**src/rtl/rgb_frame_parser_if.sv**
```systemverilog
// ---------------------------------------------------------------------------
// rgb_frame_parser_if
//   Groups the byte-stream input and the token/status outputs of the
//   RGB frame parser.
//
//   Signals:
//     rx_data     [7:0]  received byte, meaningful only while rx_valid = 1
//     rx_valid           one-cycle strobe per received byte
//     token       [5:0]  last accepted frame, {r[1:0], g[1:0], b[1:0]}
//     token_valid        one-cycle pulse when token is updated
//     frame_error        one-cycle pulse when a frame is abandoned
//     err_count   [7:0]  saturating count of frame_error pulses
//     busy               parser is inside a frame (state is not IDLE)
//
//   Modports:
//     master  byte source / token consumer (UART side and PWM side)
//     slave   the parser itself
// ---------------------------------------------------------------------------
interface rgb_frame_parser_if;
    logic [7:0] rx_data;
    logic       rx_valid;
    logic [5:0] token;
    logic       token_valid;
    logic       frame_error;
    logic [7:0] err_count;
    logic       busy;

    modport master (
        output rx_data, rx_valid,
        input  token, token_valid, frame_error, err_count, busy
    );

    modport slave (
        input  rx_data, rx_valid,
        output token, token_valid, frame_error, err_count, busy
    );
endinterface

```
**src/rtl/rgb_frame_parser.sv**
```systemverilog
// ---------------------------------------------------------------------------
// rgb_frame_parser
//   Validates six-byte ASCII frames "R<d>G<d>B<d>" (each <d> is '0'..'3')
//   arriving one byte per rx_valid strobe, and publishes the three 2-bit
//   digits as a registered token with a one-cycle valid pulse. Malformed
//   frames and frames that stall longer than TIMEOUT_CYCLES between bytes
//   are abandoned, flagged on frame_error and counted in err_count.
//
//   Parameters:
//     TIMEOUT_CYCLES  idle cycles allowed between bytes of a frame (>= 2)
//
//   Ports:
//     clock    system clock, rising edge
//     reset_n  asynchronous active-low reset
//     bus      slave side of rgb_frame_parser_if (byte in, token/status out)
// ---------------------------------------------------------------------------
module rgb_frame_parser #(
    parameter int TIMEOUT_CYCLES = 208320
) (
    input  logic                clock,
    input  logic                reset_n,
    rgb_frame_parser_if.slave   bus
);

    localparam int             CNT_W = $clog2(TIMEOUT_CYCLES);
    localparam logic [CNT_W-1:0] CNT_LIMIT = CNT_W'(TIMEOUT_CYCLES - 1);

    localparam logic [7:0] CHAR_R = 8'h52;
    localparam logic [7:0] CHAR_G = 8'h47;
    localparam logic [7:0] CHAR_B = 8'h42;

    typedef enum logic [2:0] {
        IDLE,
        EXP_RD,
        EXP_G,
        EXP_GD,
        EXP_B,
        EXP_BD
    } state_t;

    state_t           state;
    logic [CNT_W-1:0] idle_cnt;
    logic [1:0]       r_stage;
    logic [1:0]       g_stage;

    // Byte classification. Digits '0'..'3' are 0x30..0x33, so the upper six
    // bits identify the class and the low two bits are the value.
    logic is_r;
    logic is_g;
    logic is_b;
    logic is_digit;

    assign is_r     = (bus.rx_data == CHAR_R);
    assign is_g     = (bus.rx_data == CHAR_G);
    assign is_b     = (bus.rx_data == CHAR_B);
    assign is_digit = (bus.rx_data[7:2] == 6'b0011_00);

    // Whether the current byte is the one the current state expects.
    // IDLE accepts everything: unknown bytes there are silently dropped.
    logic byte_ok;

    // NOTE: every signal assigned in always_comb gets a default first, so no
    // path through the case can leave it unassigned and infer a latch.
    always_comb begin
        byte_ok = 1'b0;
        unique case (state)
            IDLE:                   byte_ok = 1'b1;
            EXP_RD, EXP_GD, EXP_BD: byte_ok = is_digit;
            EXP_G:                  byte_ok = is_g;
            EXP_B:                  byte_ok = is_b;
            default:                byte_ok = 1'b0;
        endcase
    end

    // A frame is abandoned either by a wrong byte or by the inter-byte
    // timeout. A byte arriving on the limit cycle wins over the timeout.
    logic timeout_hit;
    logic bad_byte;
    logic abandon;

    assign timeout_hit = (state != IDLE) && (idle_cnt == CNT_LIMIT) && !bus.rx_valid;
    assign bad_byte    = bus.rx_valid && !byte_ok;
    assign abandon     = timeout_hit || bad_byte;

    // busy is a straight decode of the state register, so it carries no
    // combinational path from the inputs.
    assign bus.busy = (state != IDLE);

    // NOTE: sequential state uses non-blocking assignments so every flop
    // samples pre-edge values regardless of statement order.
    // NOTE: the staging registers are reset along with everything else; they
    // are only two bits each, and a clean reset keeps simulation X-free.
    always_ff @(posedge clock or negedge reset_n) begin
        if (!reset_n) begin
            state           <= IDLE;
            idle_cnt        <= '0;
            r_stage         <= '0;
            g_stage         <= '0;
            bus.token       <= '0;
            bus.token_valid <= 1'b0;
            bus.frame_error <= 1'b0;
            bus.err_count   <= '0;
        end else begin
            bus.token_valid <= 1'b0;
            bus.frame_error <= 1'b0;

            // Inter-byte idle counter: only runs while inside a frame.
            if (bus.rx_valid || state == IDLE || timeout_hit) begin
                idle_cnt <= '0;
            end else begin
                idle_cnt <= idle_cnt + CNT_W'(1);
            end

            if (abandon) begin
                bus.frame_error <= 1'b1;
                if (bus.err_count != 8'hFF) begin
                    bus.err_count <= bus.err_count + 8'd1;
                end
                // An 'R' that breaks a frame is taken as the start of the
                // next one. On a timeout rx_valid is 0, so this yields IDLE.
                state <= (bus.rx_valid && is_r) ? EXP_RD : IDLE;
            end else if (bus.rx_valid) begin
                unique case (state)
                    IDLE: begin
                        if (is_r) begin
                            state <= EXP_RD;
                        end
                    end
                    EXP_RD: begin
                        r_stage <= bus.rx_data[1:0];
                        state   <= EXP_G;
                    end
                    EXP_G: begin
                        state <= EXP_GD;
                    end
                    EXP_GD: begin
                        g_stage <= bus.rx_data[1:0];
                        state   <= EXP_B;
                    end
                    EXP_B: begin
                        state <= EXP_BD;
                    end
                    EXP_BD: begin
                        bus.token       <= {r_stage, g_stage, bus.rx_data[1:0]};
                        bus.token_valid <= 1'b1;
                        state           <= IDLE;
                    end
                    default: begin
                        state <= IDLE;
                    end
                endcase
            end
        end
    end

endmodule

```
**src/flat_wrapper.sv**
```systemverilog
// flat-port wrapper written by rule: the top's interface ports become plain ports
module rgb_frame_parser_flat 
#(
    parameter int TIMEOUT_CYCLES = 208320
)
  (clock, reset_n, bus_rx_data, bus_rx_valid, bus_token, bus_token_valid, bus_frame_error, bus_err_count, bus_busy);
  rgb_frame_parser_if bus_i ();
  input  logic clock;
  input  logic reset_n;
  input wire logic [$bits(bus_i.rx_data)-1:0] bus_rx_data;
  input wire logic [$bits(bus_i.rx_valid)-1:0] bus_rx_valid;
  output wire logic [$bits(bus_i.token)-1:0] bus_token;
  output wire logic [$bits(bus_i.token_valid)-1:0] bus_token_valid;
  output wire logic [$bits(bus_i.frame_error)-1:0] bus_frame_error;
  output wire logic [$bits(bus_i.err_count)-1:0] bus_err_count;
  output wire logic [$bits(bus_i.busy)-1:0] bus_busy;
  assign bus_i.rx_data = bus_rx_data;
  assign bus_i.rx_valid = bus_rx_valid;
  assign bus_token = bus_i.token;
  assign bus_token_valid = bus_i.token_valid;
  assign bus_frame_error = bus_i.frame_error;
  assign bus_err_count = bus_i.err_count;
  assign bus_busy = bus_i.busy;
  rgb_frame_parser #(.TIMEOUT_CYCLES(TIMEOUT_CYCLES)) u_core (.clock(clock), .reset_n(reset_n), .bus(bus_i));
endmodule
```
**config.mk**
```make
export PLATFORM = ihp-sg13g2
export DESIGN_NAME = rgb_frame_parser_flat
export DESIGN_NICKNAME = d
export VERILOG_FILES = /design/src/rtl/rgb_frame_parser_if.sv /design/src/rtl/rgb_frame_parser.sv /design/src/flat_wrapper.sv
export SDC_FILE = /design/constraint.sdc
export NUM_CORES = 1
export LEC_CHECK = 0
export ABC_AREA = 0
export BUFFER_PORTS_ARGS = -buffer_cell sg13g2_buf_2
export CAP_MARGIN = 10
export CORE_UTILIZATION = 30
export CTS_CLUSTER_SIZE = 4
export DETAILED_ROUTE_END_ITERATION = 8
export GPL_ROUTABILITY_DRIVEN = 1
export PLACE_DENSITY = 0.5
export SLEW_MARGIN = 20
export SYNTH_ARGS = -nofsm -noshare
export SYNTH_HDL_FRONTEND = slang
export SYNTH_SLANG_ARGS = --single-unit
```
**constraint.sdc**
```tcl
create_clock -name clock -period 2.5 [get_ports clock]
set_clock_uncertainty 0.15 [all_clocks]
set_input_delay 0.375 -clock clock [delete_from_list [all_inputs] [get_ports clock]]
set_output_delay 0.375 -clock clock [all_outputs]
set_load 0.03 [all_outputs]
```
Word level (Yosys, flattened, before mapping). Index checks and enable logic that the tools add are counted.

Flip-flop bits (word level): 41. Output and inout bits: 17.

Add/sub/neg operators: 2. Equal/unequal tests: 12. Mux-type cells: 11. Bitwise logic cells: 1. Reductions and logical operators: 18.

Operators by type and width (count): $eq 8x7->1 const B (3); $add 18x1->18 const B (1); $eq 18x18->1 const B (1); $mux 18 (1); $pmux 3 s5 (1); $mux 3 (3); $reduce_and 3->1 (3); $add 8x1->8 const B (1); $ne 8x8->1 const B (1); $eq 3x2->1 const B (2); $eq 3x3->1 const B (2); $eq 6x4->1 const B (1); $mux 1 (5); $logic_and 1x1->1 (4); $pmux 1 s4 (1); $reduce_and 2->1 (2); $eq 3x1->1 const B (1); $logic_not 3->1 (1); $logic_or 1x1->1 (3); $ne 3x1->1 const B (1); $reduce_bool 3->1 (1); $reduce_or 3->1 (1); $logic_not 1->1 (2); $reduce_bool 2->1 (1); $not 1->1 (1).

Depth between registers and ports, before layout. Gate-level depths: netlist (run 1).

Depth in word-level cells: 8. Gate-level depth with buffers: 8. Depth with buffers taken out: 6.

Least setup slack after synthesis (run 1). Ideal clock, no wire load.

Path kind: input port to flip-flop. Start point: in bus_rx_data[5]. End point: reg u_core.bus.token[0] (netlist name). Library setup time: 0.122 ns. Data arrival time: 1.261 ns. Setup slack: 0.967 ns. Stages on the path: 7. Path buffers: 1. Path through: nor2_1 > nand3_1 > or4_1 > nand4_1 > and4_1 > buf_2 > mux2_1.

Cells in the longest elaborated chain, start to end: 7. Elaborated cells on any way between the ends: 9. Those cells by class: eq/ne (3); mux (1); bitwise (1); reduce/logical (4).

Ends and longest elaborated chain: start: declaration (RTL line flat_wrapper.sv:10) `input wire logic [$bits(bus_i.rx_data)-1:0] bus_rx_data;`; $eq 8x7->1 (tied with other cells) (RTL line rgb_frame_parser.sv:55) `assign is_b = (bus.rx_data == CHAR_B);`; $pmux 1 s4 (*) (RTL line rgb_frame_parser.sv:66) `unique case (state)`; $logic_not 1->1 (*) (RTL line rgb_frame_parser.sv:82) `assign bad_byte = bus.rx_valid && !byte_ok;`; $logic_and 1x1->1 (*) (RTL line rgb_frame_parser.sv:82); $logic_or 1x1->1 (*) (RTL line rgb_frame_parser.sv:83) `assign abandon = timeout_hit || bad_byte;`; $not 1->1 (no source line) (*); $reduce_and 3->1 (no source line) (*).

Mark *: on every way between the ends. The rest lies on a longest branch, timed or not. A chain may end at the register's enable or synchronous reset.

Final worst setup path (run 1).
Start point: reg u_core.idle_cnt[0]. End point: reg u_core.bus.err_count[2] (netlist name).

Cells in the longest elaborated chain, start to end: 5.

Ends and longest elaborated chain: start: declaration (RTL line rgb_frame_parser.sv:42) `logic [CNT_W-1:0] idle_cnt;`; start signal: assignment (RTL line rgb_frame_parser.sv:111) `idle_cnt <= idle_cnt + CNT_W'(1);`; $eq 18x18->1 (RTL line rgb_frame_parser.sv:81) `assign timeout_hit = (state != IDLE) && (idle_cnt == CNT_LIMIT) && !bus.rx_valid;`; $logic_and 1x1->1 (2 in a row) (RTL line rgb_frame_parser.sv:81); $logic_or 1x1->1 (RTL line rgb_frame_parser.sv:83); $reduce_and 2->1 (no source line).

No other way between the ends.

==> flow_metrics.py, run 1 <==
metrics = {
    "status": {
        "outcome": "completed",
    },
    "clock_tree": {
        "cts.reportedPaths.clkPinSlew_ns": 0.04,
        "htreeDepth": 3,
        "cts.root.buffer_cell": "sg13g2_buf_4",
        "cts_tree": "built",
        "postCtsHoldBufs": 0,
        "cts_resized": 0,
        "cts.repair_timing.setup_buffer_count": 0,
        "clk-insertion-delay-late_ns": 0.23,
        "cts.path.max_buffers": 2,
        "cts_inserted_buffers": 9,
        "cts_sinks": 41,
    },
    "global_routing": {
        "vias_in_the_first_global_route": 1506,
        "antenna_violations_before_repair": 0,
        "grt_overflow_total": 0,
        "grt_first_pass_wirelength_mm": 9.06,
        "grt_start_max_net_pins": 9,
        "grt_usage_pct": 3.84,
    },
    "sta": {
        "post-route-min-period_ns": 1.74,
        "part_of_the_cycle_the_worst_path_needs_pct": 69.5,
        "slew_headroom_pct": 88.2,
        "final.hold.worst_slack_ns": 0.154,
        "timing.final.max_slew_violations": 0,
        "fin_ws_ns": 0.762,
        "rsz0062_at_grt": "no",
        "fanout_violations": 0,
        "fmax_mhz": 575,
        "setup_total_negative_slack_ns": 0,
        "tightest_slew_ns": 0.295,
        "timing.final.setup_violations": 0,
        "final_hold_viol_count": 0,
    },
    "synth": {
        "synth_largest_area_cell": "sg13g2_dfrbpq_1",
        "synth_fp_nets": 208,
        "synth_flop_cell": "sg13g2_dfrbpq_1",
        "synth.top_cells.by_area": "sg13g2_dfrbpq_1, sg13g2_mux2_1, sg13g2_nor2_1",
        "postSynthRegisterBits": 41,
        "most_frequent_cells_after_synthesis": "sg13g2_dfrbpq_1, sg13g2_nor2_1, sg13g2_nand2_1",
        "fraction_of_post_synthesis_cell_area_in_the_top_cell_type_by_area_pct": 55.6,
        "post_synth_instance_area_mm2": 0.00361,
        "synthCells": 197,
        "sequential_to_total_area_share_from_yosys_stat_pct": 55.6,
        "post-synth-top-count-cell": "sg13g2_dfrbpq_1",
        "number_of_distinct_library_cells_after_synthesis": 28,
        "syn_avg_cell_area_um2": 18.3,
        "count_of_yosys_warnings_during_synthesis": 1,
    },
    "setup_path": {
        "number_of_buffer_and_inverter_instances_along_the_worst_setup_path": 1,
        "crit_fanout": 7,
        "reg2reg_to": "u_core.bus.err_count[2]$_DFFE_PN0P_",
        "critical_path_depth": 7,
        "cp_data_arrival_time_ns": 1.70,
        "critical_path.max_stage_delay_ns": 0.26,
        "worstPathCellList": "nand4_1 > nor3_1 > nand4_1 > or2_1 > buf_1 > a221oi_1 > xor2_1",
        "r2r-start": "u_core.idle_cnt[0]$_DFF_PN0_",
        "rrSetupSlack_ns": 0.76,
        "dominant_delay_contributor_by_cell_family_on_the_critical_path": "simple AND/OR/NAND/NOR gates",
        "worstRegToRegCells": 7,
        "crit_path_frequent_cell": "sg13g2_nand4_1",
        "critical_path.startpoint_type": "flip-flop",
        "worst_path_max_delay_cell": "sg13g2_nand4_1",
        "worstSetupPathType": "reg2reg",
        "end_kind": "flip-flop",
        "crit_required_ns": 2.46,
    },
    "floorplanning": {
        "tapcell.inserted": 0,
        "core_mm2": 0.0116,
        "die_area_mm2": 0.0209,
        "die_x_um": 145,
        "fp.dieH_um": 145,
        "placementRows": 28,
        "initial_utilization_pct": 31.2,
        "ioPinCount": 28,
    },
    "placed_design": {
        "io_buffer_count": 27,
        "numPlacedInstances": 229,
        "dp_hpwl_mm": 4.05,
        "globalplace.congestion": 0.476,
        "place_worst_setup_slack_ns": 0.657,
    },
    "min_path": {
        "hold_class": "reg2reg",
        "holdCritStartpoint": "u_core.bus.err_count[7]$_DFFE_PN0P_",
        "min_to": "u_core.bus.err_count[7]$_DFFE_PN0P_",
        "min_delay_path_depth": 1,
    },
    "detailed_routing": {
        "dr_wl_metal3_mm": 2.35,
        "metal4RoutedLength_um": 69,
        "post_route_wl_mm": 5.33,
        "remaining_drc_errors": 0,
        "route.layer.metal2.wl_mm": 2.91,
        "drtIter0Drc": 94,
        "route.vias.total": 1413,
        "drt_pre_antenna_iters": 4,
        "route.detailed.wl_per_inst_um": 21.8,
        "vias_per_cell": 5.77,
        "antenna_violating_nets_post_route": 0,
    },
    "pwr": {
        "worst_ir_drop_vdd_v": 0.00262,
        "power_per_cell_area_mw_per_mm2": 384,
        "power_leakage_nw": 479,
    },
    "cells_and_area": {
        "area_growth_pct": 12.1,
        "nFillCells": 772,
        "nNetsFinal": 251,
        "n_antenna_cell": 0,
        "post_layout_nonfiller_instances": 245,
        "finalCoreUtilization_pct": 35.0,
        "layout-drive-gt1-share_pct": 15.1,
    },
    "job": {
        "drv_cap": 0,
    },
}
-- where the power goes --
group          internal, W  switching, W  total (W)
sequential        0.000978     0.0000468    0.00103
clock             0.000140      0.000151   0.000292
combinational    0.0000921      0.000146   0.000238
-- cells in the final DEF, fill, tap and decap left out, drive strengths merged --
cell / count
nand3b: 1
nor3: 6
nand2b: 5
nand4: 7
a21oi: 9
buf: 48
nand2: 20
nor2b: 4
inv: 16
xnor2: 9
a221oi: 1
or2: 3
nand3: 8
nor4: 1
a22oi: 2
mux2: 14
and2: 4
dfrbpq: 41
xor2: 11
and4: 2
and3: 2
a21o: 1
nor2: 25
or4: 2
o21ai: 3
-- area by class of cell --
| cell class | count | area, um^2 | area share, % |
|---|---|---|---|
| repair buffers | 39 | 332 | 8.20 |
| flip-flops and latches | 41 | 2010 | 49.6 |
| clock buffers | 9 | 131 | 3.23 |
| inverters | 9 | 49.0 | 1.21 |
| multi-input cells | 140 | 1490 | 36.8 |
| clock inverters | 7 | 38.1 | 0.941 |
-- cell families (layout without fill, tap and decap cells) --
family / count (synthesis) / after routing / synth area share (%)
and+or+nand+nor: 90 / 90 / 21.8
xor gates and xnor gates: 20 / 20 / 8.04
AOI/OAI and AO/OA: 16 / 16 / 4.37
buffers and inverters: 16 / 64 / 3.11
DFF: 41 / 41 / 55.6
muxes: 14 / 14 / 7.03
-- how the worst max path moves through the flow --
stage / from / endpoint / slack [ns]
CTS: u_core.idle_cnt[0]$_DFF_PN0_ / u_core.bus.err_count[2]$_DFFE_PN0P_ / 0.76
floorplan: bus_rx_data[5] / u_core.bus.token[0]$_DFFE_PN0P_ / 0.97
detailed placement: bus_rx_data[0] / u_core.bus.err_count[2]$_DFFE_PN0P_ / 0.66
global route: u_core.idle_cnt[0]$_DFF_PN0_ / u_core.bus.err_count[2]$_DFFE_PN0P_ / 0.60
finish: u_core.idle_cnt[0]$_DFF_PN0_ / u_core.bus.err_count[2]$_DFFE_PN0P_ / 0.76
global placement: bus_rx_data[0] / u_core.bus.err_count[2]$_DFFE_PN0P_ / 0.68
-- routing by layer --
metal,part of all wire (%),vias to the layer above,track usage (%)
Metal5,0,-,0
Metal4,1.3,0,0
Metal3,44,10,5.92
Metal2,55,616,9.95
Metal1,-,787,-
-- sequential cells by signal, summed over array words and instances (netlist names) --
signal / count
u_core.idle_cnt: 18
u_core.bus.frame_error: 1
u_core.bus.err_count: 8
u_core.bus.token: 6
u_core.g_stage: 2
u_core.r_stage: 2
u_core.bus.token_valid: 1
u_core.state: 3
-- worst reg2reg max path: stages, from the launching register on --
cell	delay [ns]
sg13g2_dfrbpq_1	0.23
sg13g2_nand4_1	0.26
sg13g2_nor3_1	0.16
sg13g2_nand4_1	0.18
sg13g2_or2_1	0.18
sg13g2_buf_1	0.14
sg13g2_a221oi_1	0.20
sg13g2_xor2_1	0.13
-- per-stage QoR --
| stage | total power (W) | instance area (um^2) |
|---|---|---|
| after global placement | 0.00128 | 3880 |
| after global routing | 0.00163 | 4050 |
| final | 0.00155 | 4050 |
| after floorplan | 0.00119 | 3610 |
| after CTS | 0.00157 | 4050 |
| after detailed placement | 0.00128 | 3880 |
Note: power is estimated with default switching activity, not from simulation.
==> inputs of run 2 (changes only) <==
Settings changed: ABC_AREA 0 to 1, PLACE_DENSITY 0.5 to 0.52.
Clock period 2.5 ns to 1.5 ns, I/O delays scaled along.
==> run 2 against run 1 <==
Compared with the run above:
- the flow now finishes with violations (setup timing)
- wire length rose by 12%
- cell area rose by 12%
- register-to-register slack got worse by 0.80 ns
- via count rose by 16%
- setup slack got worse by 0.80 ns
- largest cell class unchanged
- non-clock buffer count rose by 52
- clock-buffer cell count did not move
- die area fell by 2.6%
- flip-flop and latch count did not move
==> flow_metrics.py, run 2 <==
metrics = {
    "setup_path": {
        "critical_path.startpoint_type": "flip-flop",
        "crit_fanout": 3,
        "reg2reg_to": "u_core.idle_cnt[17]$_DFF_PN0_",
        "rrSetupSlack_ns": -0.03,
        "crit_required_ns": 1.45,
        "startpoint_of_the_worst_setup_timing_path": "u_core.idle_cnt[1]$_DFF_PN0_",
        "worstRegToRegCells": 10,
        "end_kind": "flip-flop",
        "cp_data_arrival_time_ns": 1.49,
        "r2r-start": "u_core.idle_cnt[1]$_DFF_PN0_",
        "worstSetupPathType": "reg2reg",
    },
    "global_routing": {
        "grt_overflow_total": 0,
        "grt_start_max_net_pins": 9,
        "grt_usage_pct": 4.21,
        "vias_in_the_first_global_route": 1688,
        "grt_first_pass_wirelength_mm": 9.53,
        "antenna_violations_before_repair": 0,
    },
    "detailed_routing": {
        "drtIter0Drc": 72,
        "antenna_violating_nets_post_route": 0,
        "route.vias.total": 1645,
        "route.detailed.wl_per_inst_um": 18.4,
        "remaining_drc_errors": 0,
        "drt_pre_antenna_iters": 4,
        "post_route_wl_mm": 5.96,
        "vias_per_cell": 5.08,
    },
    "status": {
        "violations_in_the_final_reports": "setup timing",
        "outcome": "complete, but fails checks",
    },
    "cells_and_area": {
        "area_growth_pct": 30.2,
        "final_cell_mix": "sg13g2_buf_1, sg13g2_dfrbpq_1, sg13g2_buf_2",
        "layout-drive-gt1-share_pct": 27.5,
        "largest_register_ffs": 18,
        "nNetsFinal": 330,
        "most_frequent_standard_cell_in_the_layout_excluding_fill_and_tap_cells": "sg13g2_buf_1",
        "largest-register": "u_core.idle_cnt",
        "n_antenna_cell": 0,
        "largest_registers": "u_core.idle_cnt x18, u_core.bus.err_count x8, u_core.bus.token x6",
    },
    "job": {
        "drv_cap": 0,
    },
    "min_path": {
        "holdCritStartpoint": "bus_rx_data[0]",
        "min_delay_path_depth": 3,
        "hold_class": "in2reg",
        "min_to": "u_core.bus.token[0]$_DFFE_PN0P_",
    },
    "synth": {
        "fraction_of_post_synthesis_cell_area_in_the_top_cell_type_by_area_pct": 57.6,
        "synth_fp_nets": 230,
        "synth_largest_area_cell": "sg13g2_dfrbpq_1",
        "sequential_to_total_area_share_from_yosys_stat_pct": 57.6,
        "simple_logic_cell_fraction_of_the_synthesized_area_pct": 27.6,
        "multiplexer_share_of_the_synthesized_area_pct": 0,
        "most_frequent_cells_after_synthesis": "sg13g2_dfrbpq_1, sg13g2_nor2_1, sg13g2_inv_1, sg13g2_nand2_1, sg13g2_o21ai_1",
        "yosys.area_share.xor_xnor_pct": 2.08,
        "syn_avg_cell_area_um2": 15.9,
        "synth_flop_cell": "sg13g2_dfrbpq_1",
        "synth.top_cells.by_area": "sg13g2_dfrbpq_1, sg13g2_nor2_1, sg13g2_nand2_1",
        "postSynthRegisterBits": 41,
        "synth_compound_area_share_pct": 7.02,
        "count_of_yosys_warnings_during_synthesis": 1,
        "number_of_distinct_library_cells_after_synthesis": 23,
        "post_synth_instance_area_mm2": 0.00349,
        "largest_family_of_logic_cells_by_synthesized_area": "simple AND/OR/NAND/NOR gates",
        "synthCells": 219,
        "post-synth-top-count-cell": "sg13g2_dfrbpq_1",
    },
    "pwr": {
        "pwr-share-comb_pct": 28.6,
        "power_per_cell_area_mw_per_mm2": 737,
        "switchingPower_w": 0.000917,
        "power_leakage_nw": 443,
        "power.total_w": 0.00335,
        "sequentialPowerShare_pct": 57.0,
        "switching_fraction_pct": 27.4,
        "pwr-share-clk_pct": 14.5,
        "intPower_w": 0.00243,
        "worst_ir_drop_vdd_v": 0.00628,
    },
    "sta": {
        "timing.final.setup_violations": 5,
        "tightest_slew_ns": 0.237,
        "fmax_mhz": 652,
        "final_hold_viol_count": 0,
        "timing.final.max_slew_violations": 0,
        "fin_ws_ns": -0.0336,
        "rsz0062_at_grt": "yes",
        "post-route-min-period_ns": 1.53,
        "slew_headroom_pct": 90.6,
        "part_of_the_cycle_the_worst_path_needs_pct": 102,
        "fanout_violations": 0,
    },
    "clock_tree": {
        "clk-insertion-delay-late_ns": 0.22,
        "htreeDepth": 3,
        "cts_tree": "built",
        "cts_sinks": 41,
        "cts.root.buffer_cell": "sg13g2_buf_4",
        "cts.path.max_buffers": 2,
        "cts.reportedPaths.clkPinSlew_ns": 0.05,
        "cts_inserted_buffers": 9,
    },
    "floorplanning": {
        "ioPinCount": 28,
        "die_area_mm2": 0.0204,
        "placementRows": 28,
        "fp.dieH_um": 143,
        "tapcell.inserted": 0,
        "core_mm2": 0.0114,
        "initial_utilization_pct": 30.6,
        "die_x_um": 143,
    },
    "placed_design": {
        "dp_hpwl_mm": 4.55,
        "globalplace.congestion": 0.495,
        "io_buffer_count": 27,
        "place_worst_setup_slack_ns": -0.0751,
    },
}
[run 2: kinds of logic after synthesis]
kind of cell	count (synthesis)
xor+xnor	5
flops	41
compound gates	27
simple gates	112
buf+inv	34
[run 2: power by group through the flow]
stage / Clock, W / Sequential [W] / Combinational [W]
after floorplan: 0 / 0.00205 / 0.000376
after global placement: 0 / 0.00192 / 0.000880
after detailed placement: 0 / 0.00192 / 0.000885
after CTS: 0.000509 / 0.00190 / 0.000889
after global routing: 0.000550 / 0.00193 / 0.00106
final: 0.000484 / 0.00191 / 0.000956
[run 2: through the flow]
stage / utilization (%) / cell area (um^2) / instances / hold WS [ns] / TNS (ns)
after floorplan: - / 3490 / 219 / 0.108 / -0.0202
after global placement: 36.3 / 4130 / 297 / 0.128 / -0.261
after detailed placement: 36.3 / 4130 / 297 / 0.130 / -0.481
after CTS: 37.9 / 4310 / 314 / 0.0111 / -0.0350
after global routing: 39.9 / 4540 / 324 / 0.100 / -2.66
final: 39.9 / 4540 / 324 / 0.0853 / -0.103
[run 2: routing by layer]
layer   track usage [%]  vias up  wire length (um)
Metal1                -      947                 -
Metal2             10.4      675              3230
Metal3             6.84       21              2580
Metal4                0        2               122
Metal5                0        -                26
[run 2: worst max-delay path by stage]
| stage | endpoint | slack (ns) |
|---|---|---|
| finish | u_core.idle_cnt[17]$_DFF_PN0_ | -0.03 |
| global placement | u_core.bus.token[5]$_DFFE_PN0P_ | -0.05 |
| CTS | u_core.idle_cnt[17]$_DFF_PN0_ | -0.03 |
| floorplan | u_core.idle_cnt[17]$_DFF_PN0_ | -0.02 |
| detailed placement | u_core.bus.token[3]$_DFFE_PN0P_ | -0.08 |
| global route | u_core.idle_cnt[17]$_DFF_PN0_ | -0.19 |
[run 2: worst max-delay path, stage by stage, from the launching register on]
cell and delay (ns):
sg13g2_dfrbpq_2 0.19, sg13g2_nand2_2 0.06, sg13g2_nor3_2 0.11, sg13g2_nand4_1 0.17
sg13g2_nor3_2 0.11, sg13g2_nand4_1 0.11, sg13g2_buf_2 0.12, sg13g2_nor3_2 0.11
sg13g2_nand3_1 0.15, sg13g2_nand2b_2 0.05, sg13g2_nor2b_2 0.09
[run 2: final cells by class]
type	instances	area [um^2]
fill	745	6840
sequential	41	2010
clock buffer	9	131
clock inverter	7	38.1
timing repair buffer	91	784
multi-input combinational	144	1400
inverter	32	178
[run 2: what timing repair did]
| action | 4_1_cts | 5_1_grt |
|---|---|---|
| hold endpoints to repair | 0 | 2 |
| setup buffers | 1 | 11 |
| setup endpoints to repair | 5 | 26 |
| hold buffers | 0 | 1 |
| gates resized for setup | 1 | 32 |
| pin swaps | 0 | 6 |
==> inputs of run 3 (changes only) <==
Settings changed: REMOVE_ABC_BUFFERS set to 1.
==> run 3 against run 2 <==
Compared with the run above:
- clock power increased by 2%
- first-iteration DRC count increased by 4.2%
- the run still ends with setup timing unresolved
- cell count increased by 0.93%
- sequential power about the same
- critical endpoint unchanged
- combinational power increased by 2.5%
- flip-flop and latch count unchanged
- sequential share of layout area about the same
- clock-buffer cell count unchanged
- die area unchanged
- highest routed layer is now Metal4
- critical path depth unchanged
- total power increased by 1.7%
- critical path type unchanged
- cell area increased by 0.16%
==> flow_metrics.py, run 3 (same netlist as run 2, synthesis figures left out) <==
metrics = {
    "status": {
        "outcome": "complete, but fails checks",
        "violations_in_the_final_reports": "setup timing",
    },
    "setup_path": {
        "rrSetupSlack_ns": -0.009,
        "end_kind": "flip-flop",
        "cp_data_arrival_time_ns": 1.47,
        "critical_path.startpoint_type": "flip-flop",
        "critical_path.max_stage_delay_ns": 0.20,
        "worstPathCellList": "nand2_2 > nor3_2 > nand4_1 > nor3_2 > nand4_1 > buf_2 > nor3_2 > nand3_1 > nand2b_2 > nor2b_2",
        "crit_fanout": 4,
        "worstRegToRegCells": 10,
        "startpoint_of_the_worst_setup_timing_path": "u_core.idle_cnt[1]$_DFF_PN0_",
        "crit_path_frequent_cell": "sg13g2_nor3_2",
        "dominant_delay_contributor_by_cell_family_on_the_critical_path": "simple AND/OR/NAND/NOR gates",
        "number_of_buffer_and_inverter_instances_along_the_worst_setup_path": 1,
        "worst_path_max_delay_cell": "sg13g2_dfrbpq_2",
        "r2r-start": "u_core.idle_cnt[1]$_DFF_PN0_",
        "crit_required_ns": 1.46,
        "critical_path_depth": 10,
        "worstSetupPathType": "reg2reg",
    },
    "clock_tree": {
        "cts.reportedPaths.clkPinSlew_ns": 0.05,
        "cts_sinks": 41,
        "cts.path.max_buffers": 2,
        "clk-insertion-delay-late_ns": 0.23,
        "cts_inserted_buffers": 9,
        "cts_tree": "built",
        "htreeDepth": 3,
        "cts.root.buffer_cell": "sg13g2_buf_4",
    },
    "sta": {
        "final_hold_viol_count": 0,
        "fin_ws_ns": -0.00945,
        "fanout_violations": 0,
        "timing.final.setup_violations": 1,
        "tightest_slew_ns": 0.231,
        "post-route-min-period_ns": 1.51,
        "slew_headroom_pct": 90.8,
        "timing.final.max_slew_violations": 0,
        "fmax_mhz": 662,
        "part_of_the_cycle_the_worst_path_needs_pct": 101,
        "rsz0062_at_grt": "yes",
        "setup_total_negative_slack_ns": -0.00945,
    },
    "floorplanning": {
        "die_area_mm2": 0.0204,
        "initial_utilization_pct": 30.6,
        "die_x_um": 143,
        "tapcell.inserted": 0,
        "ioPinCount": 28,
        "fp.dieH_um": 143,
        "core_mm2": 0.0114,
        "placementRows": 28,
    },
    "placed_design": {
        "place_worst_setup_slack_ns": -0.147,
        "dpl_cell_area_mm2": 0.00414,
        "dp_hpwl_mm": 4.54,
        "globalplace.congestion": 0.497,
        "io_buffer_count": 27,
        "numPlacedInstances": 300,
    },
    "cells_and_area": {
        "largest_register_ffs": 18,
        "layout-drive-gt1-share_pct": 29.1,
        "post_layout_nonfiller_instances": 327,
        "area_growth_pct": 30.4,
        "finish.instance_area_mm2": 0.00455,
        "largest-register": "u_core.idle_cnt",
        "largest_registers": "u_core.idle_cnt x18, u_core.bus.err_count x8, u_core.bus.token x6",
        "most_frequent_standard_cell_in_the_layout_excluding_fill_and_tap_cells": "sg13g2_buf_1",
        "nNetsFinal": 333,
        "n_antenna_cell": 0,
        "final_cell_mix": "sg13g2_buf_1, sg13g2_buf_2, sg13g2_dfrbpq_1",
        "nFillCells": 757,
    },
    "detailed_routing": {
        "post_route_wl_mm": 6.10,
        "route.vias.total": 1689,
        "vias_per_cell": 5.17,
        "drtIter0Drc": 75,
        "antenna_violating_nets_post_route": 0,
        "remaining_drc_errors": 0,
        "drt_pre_antenna_iters": 4,
        "route.detailed.wl_per_inst_um": 18.6,
    },
    "global_routing": {
        "grt_usage_pct": 4.28,
        "antenna_violations_before_repair": 0,
        "grt_first_pass_wirelength_mm": 9.78,
        "vias_in_the_first_global_route": 1766,
        "grt_start_max_net_pins": 9,
        "grt_overflow_total": 0,
    },
    "pwr": {
        "power_leakage_nw": 438,
        "power_per_cell_area_mw_per_mm2": 749,
        "worst_ir_drop_vdd_v": 0.00782,
        "pwr-share-clk_pct": 14.6,
        "switching_fraction_pct": 27.7,
        "pwr-share-comb_pct": 28.8,
        "intPower_w": 0.00246,
        "switchingPower_w": 0.000943,
        "sequentialPowerShare_pct": 56.6,
    },
    "min_path": {
        "hold_class": "in2async",
    },
    "job": {
        "drv_cap": 0,
    },
}
## run 3: cell types whose count changed in the layout (fill, tap and decap cells not counted), sizes merged
cell	before	now
buf	99	103
dlygate4sd3	1	0
## run 3: area by class of cell
class	instances	area (um^2)	area share (%)
clock inverters	7	38.1	0.838
repair buffers	94	771	17.0
flip-flops and latches	41	2020	44.4
multi-input cells	144	1400	30.8
clock buffers	9	131	2.87
inverters	32	191	4.19
## run 3: path summary, 6_finish.rpt
check,to
setup / recovery,u_core.idle_cnt[17]$_DFF_PN0_
hold / removal,u_core.bus.token_valid$_DFF_PN0_
setup reg to reg,u_core.idle_cnt[17]$_DFF_PN0_
hold reg to reg,u_core.g_stage[1]$_DFFE_PN0P_
max in group asynchronous,u_core.idle_cnt[6]$_DFF_PN0_
min in group clock,u_core.g_stage[1]$_DFFE_PN0P_
## run 3: per-layer routing
layer | wire, um | up-vias | global-route usage [%] | part of all wire, %
Metal1 | - | 958 | - | -
Metal2 | 3200 | 717 | 10.0 | 53
Metal3 | 2840 | 14 | 7.36 | 47
Metal4 | 52 | 0 | 0 | 0.85
Metal5 | 0 | - | 0 | 0
## run 3: metrics by stage
stage	power [W]	util [%]	hold WS, ns
2_1_floorplan	0.00241	-	0.108
3_3_place_gp	0.00280	36.4	0.130
3_5_place_dp	0.00280	36.4	0.131
4_1_cts	0.00335	38.5	0.0610
5_1_grt	0.00360	40.0	0.0502
6_report	0.00340	40.0	0.0666
## run 3: repair_timing
action                     4_1_cts  5_1_grt
setup buffers                    5        8
gates resized for setup         10       35
setup endpoints to repair       15       34
pin swaps                        4        6
hold buffers                     0        0
hold endpoints to repair         0        0
## run 3: worst reg2reg max path, stage by stage, from the launching register on
cell and delay [ns]:
sg13g2_dfrbpq_2 0.20, sg13g2_nand2_2 0.06, sg13g2_nor3_2 0.12, sg13g2_nand4_1 0.16, sg13g2_nor3_2 0.11, sg13g2_nand4_1 0.12
sg13g2_buf_2 0.11, sg13g2_nor3_2 0.11, sg13g2_nand3_1 0.13, sg13g2_nand2b_2 0.05, sg13g2_nor2b_2 0.09
## run 3: power by group through the flow
stage	Combinational, W	Sequential (W)	Clock (W)
floorplan	0.000361	0.00205	0
global placement	0.000880	0.00192	0
detailed placement	0.000883	0.00192	0
CTS	0.000921	0.00191	0.000518
global route	0.00108	0.00195	0.000569
finish	0.000980	0.00193	0.000496
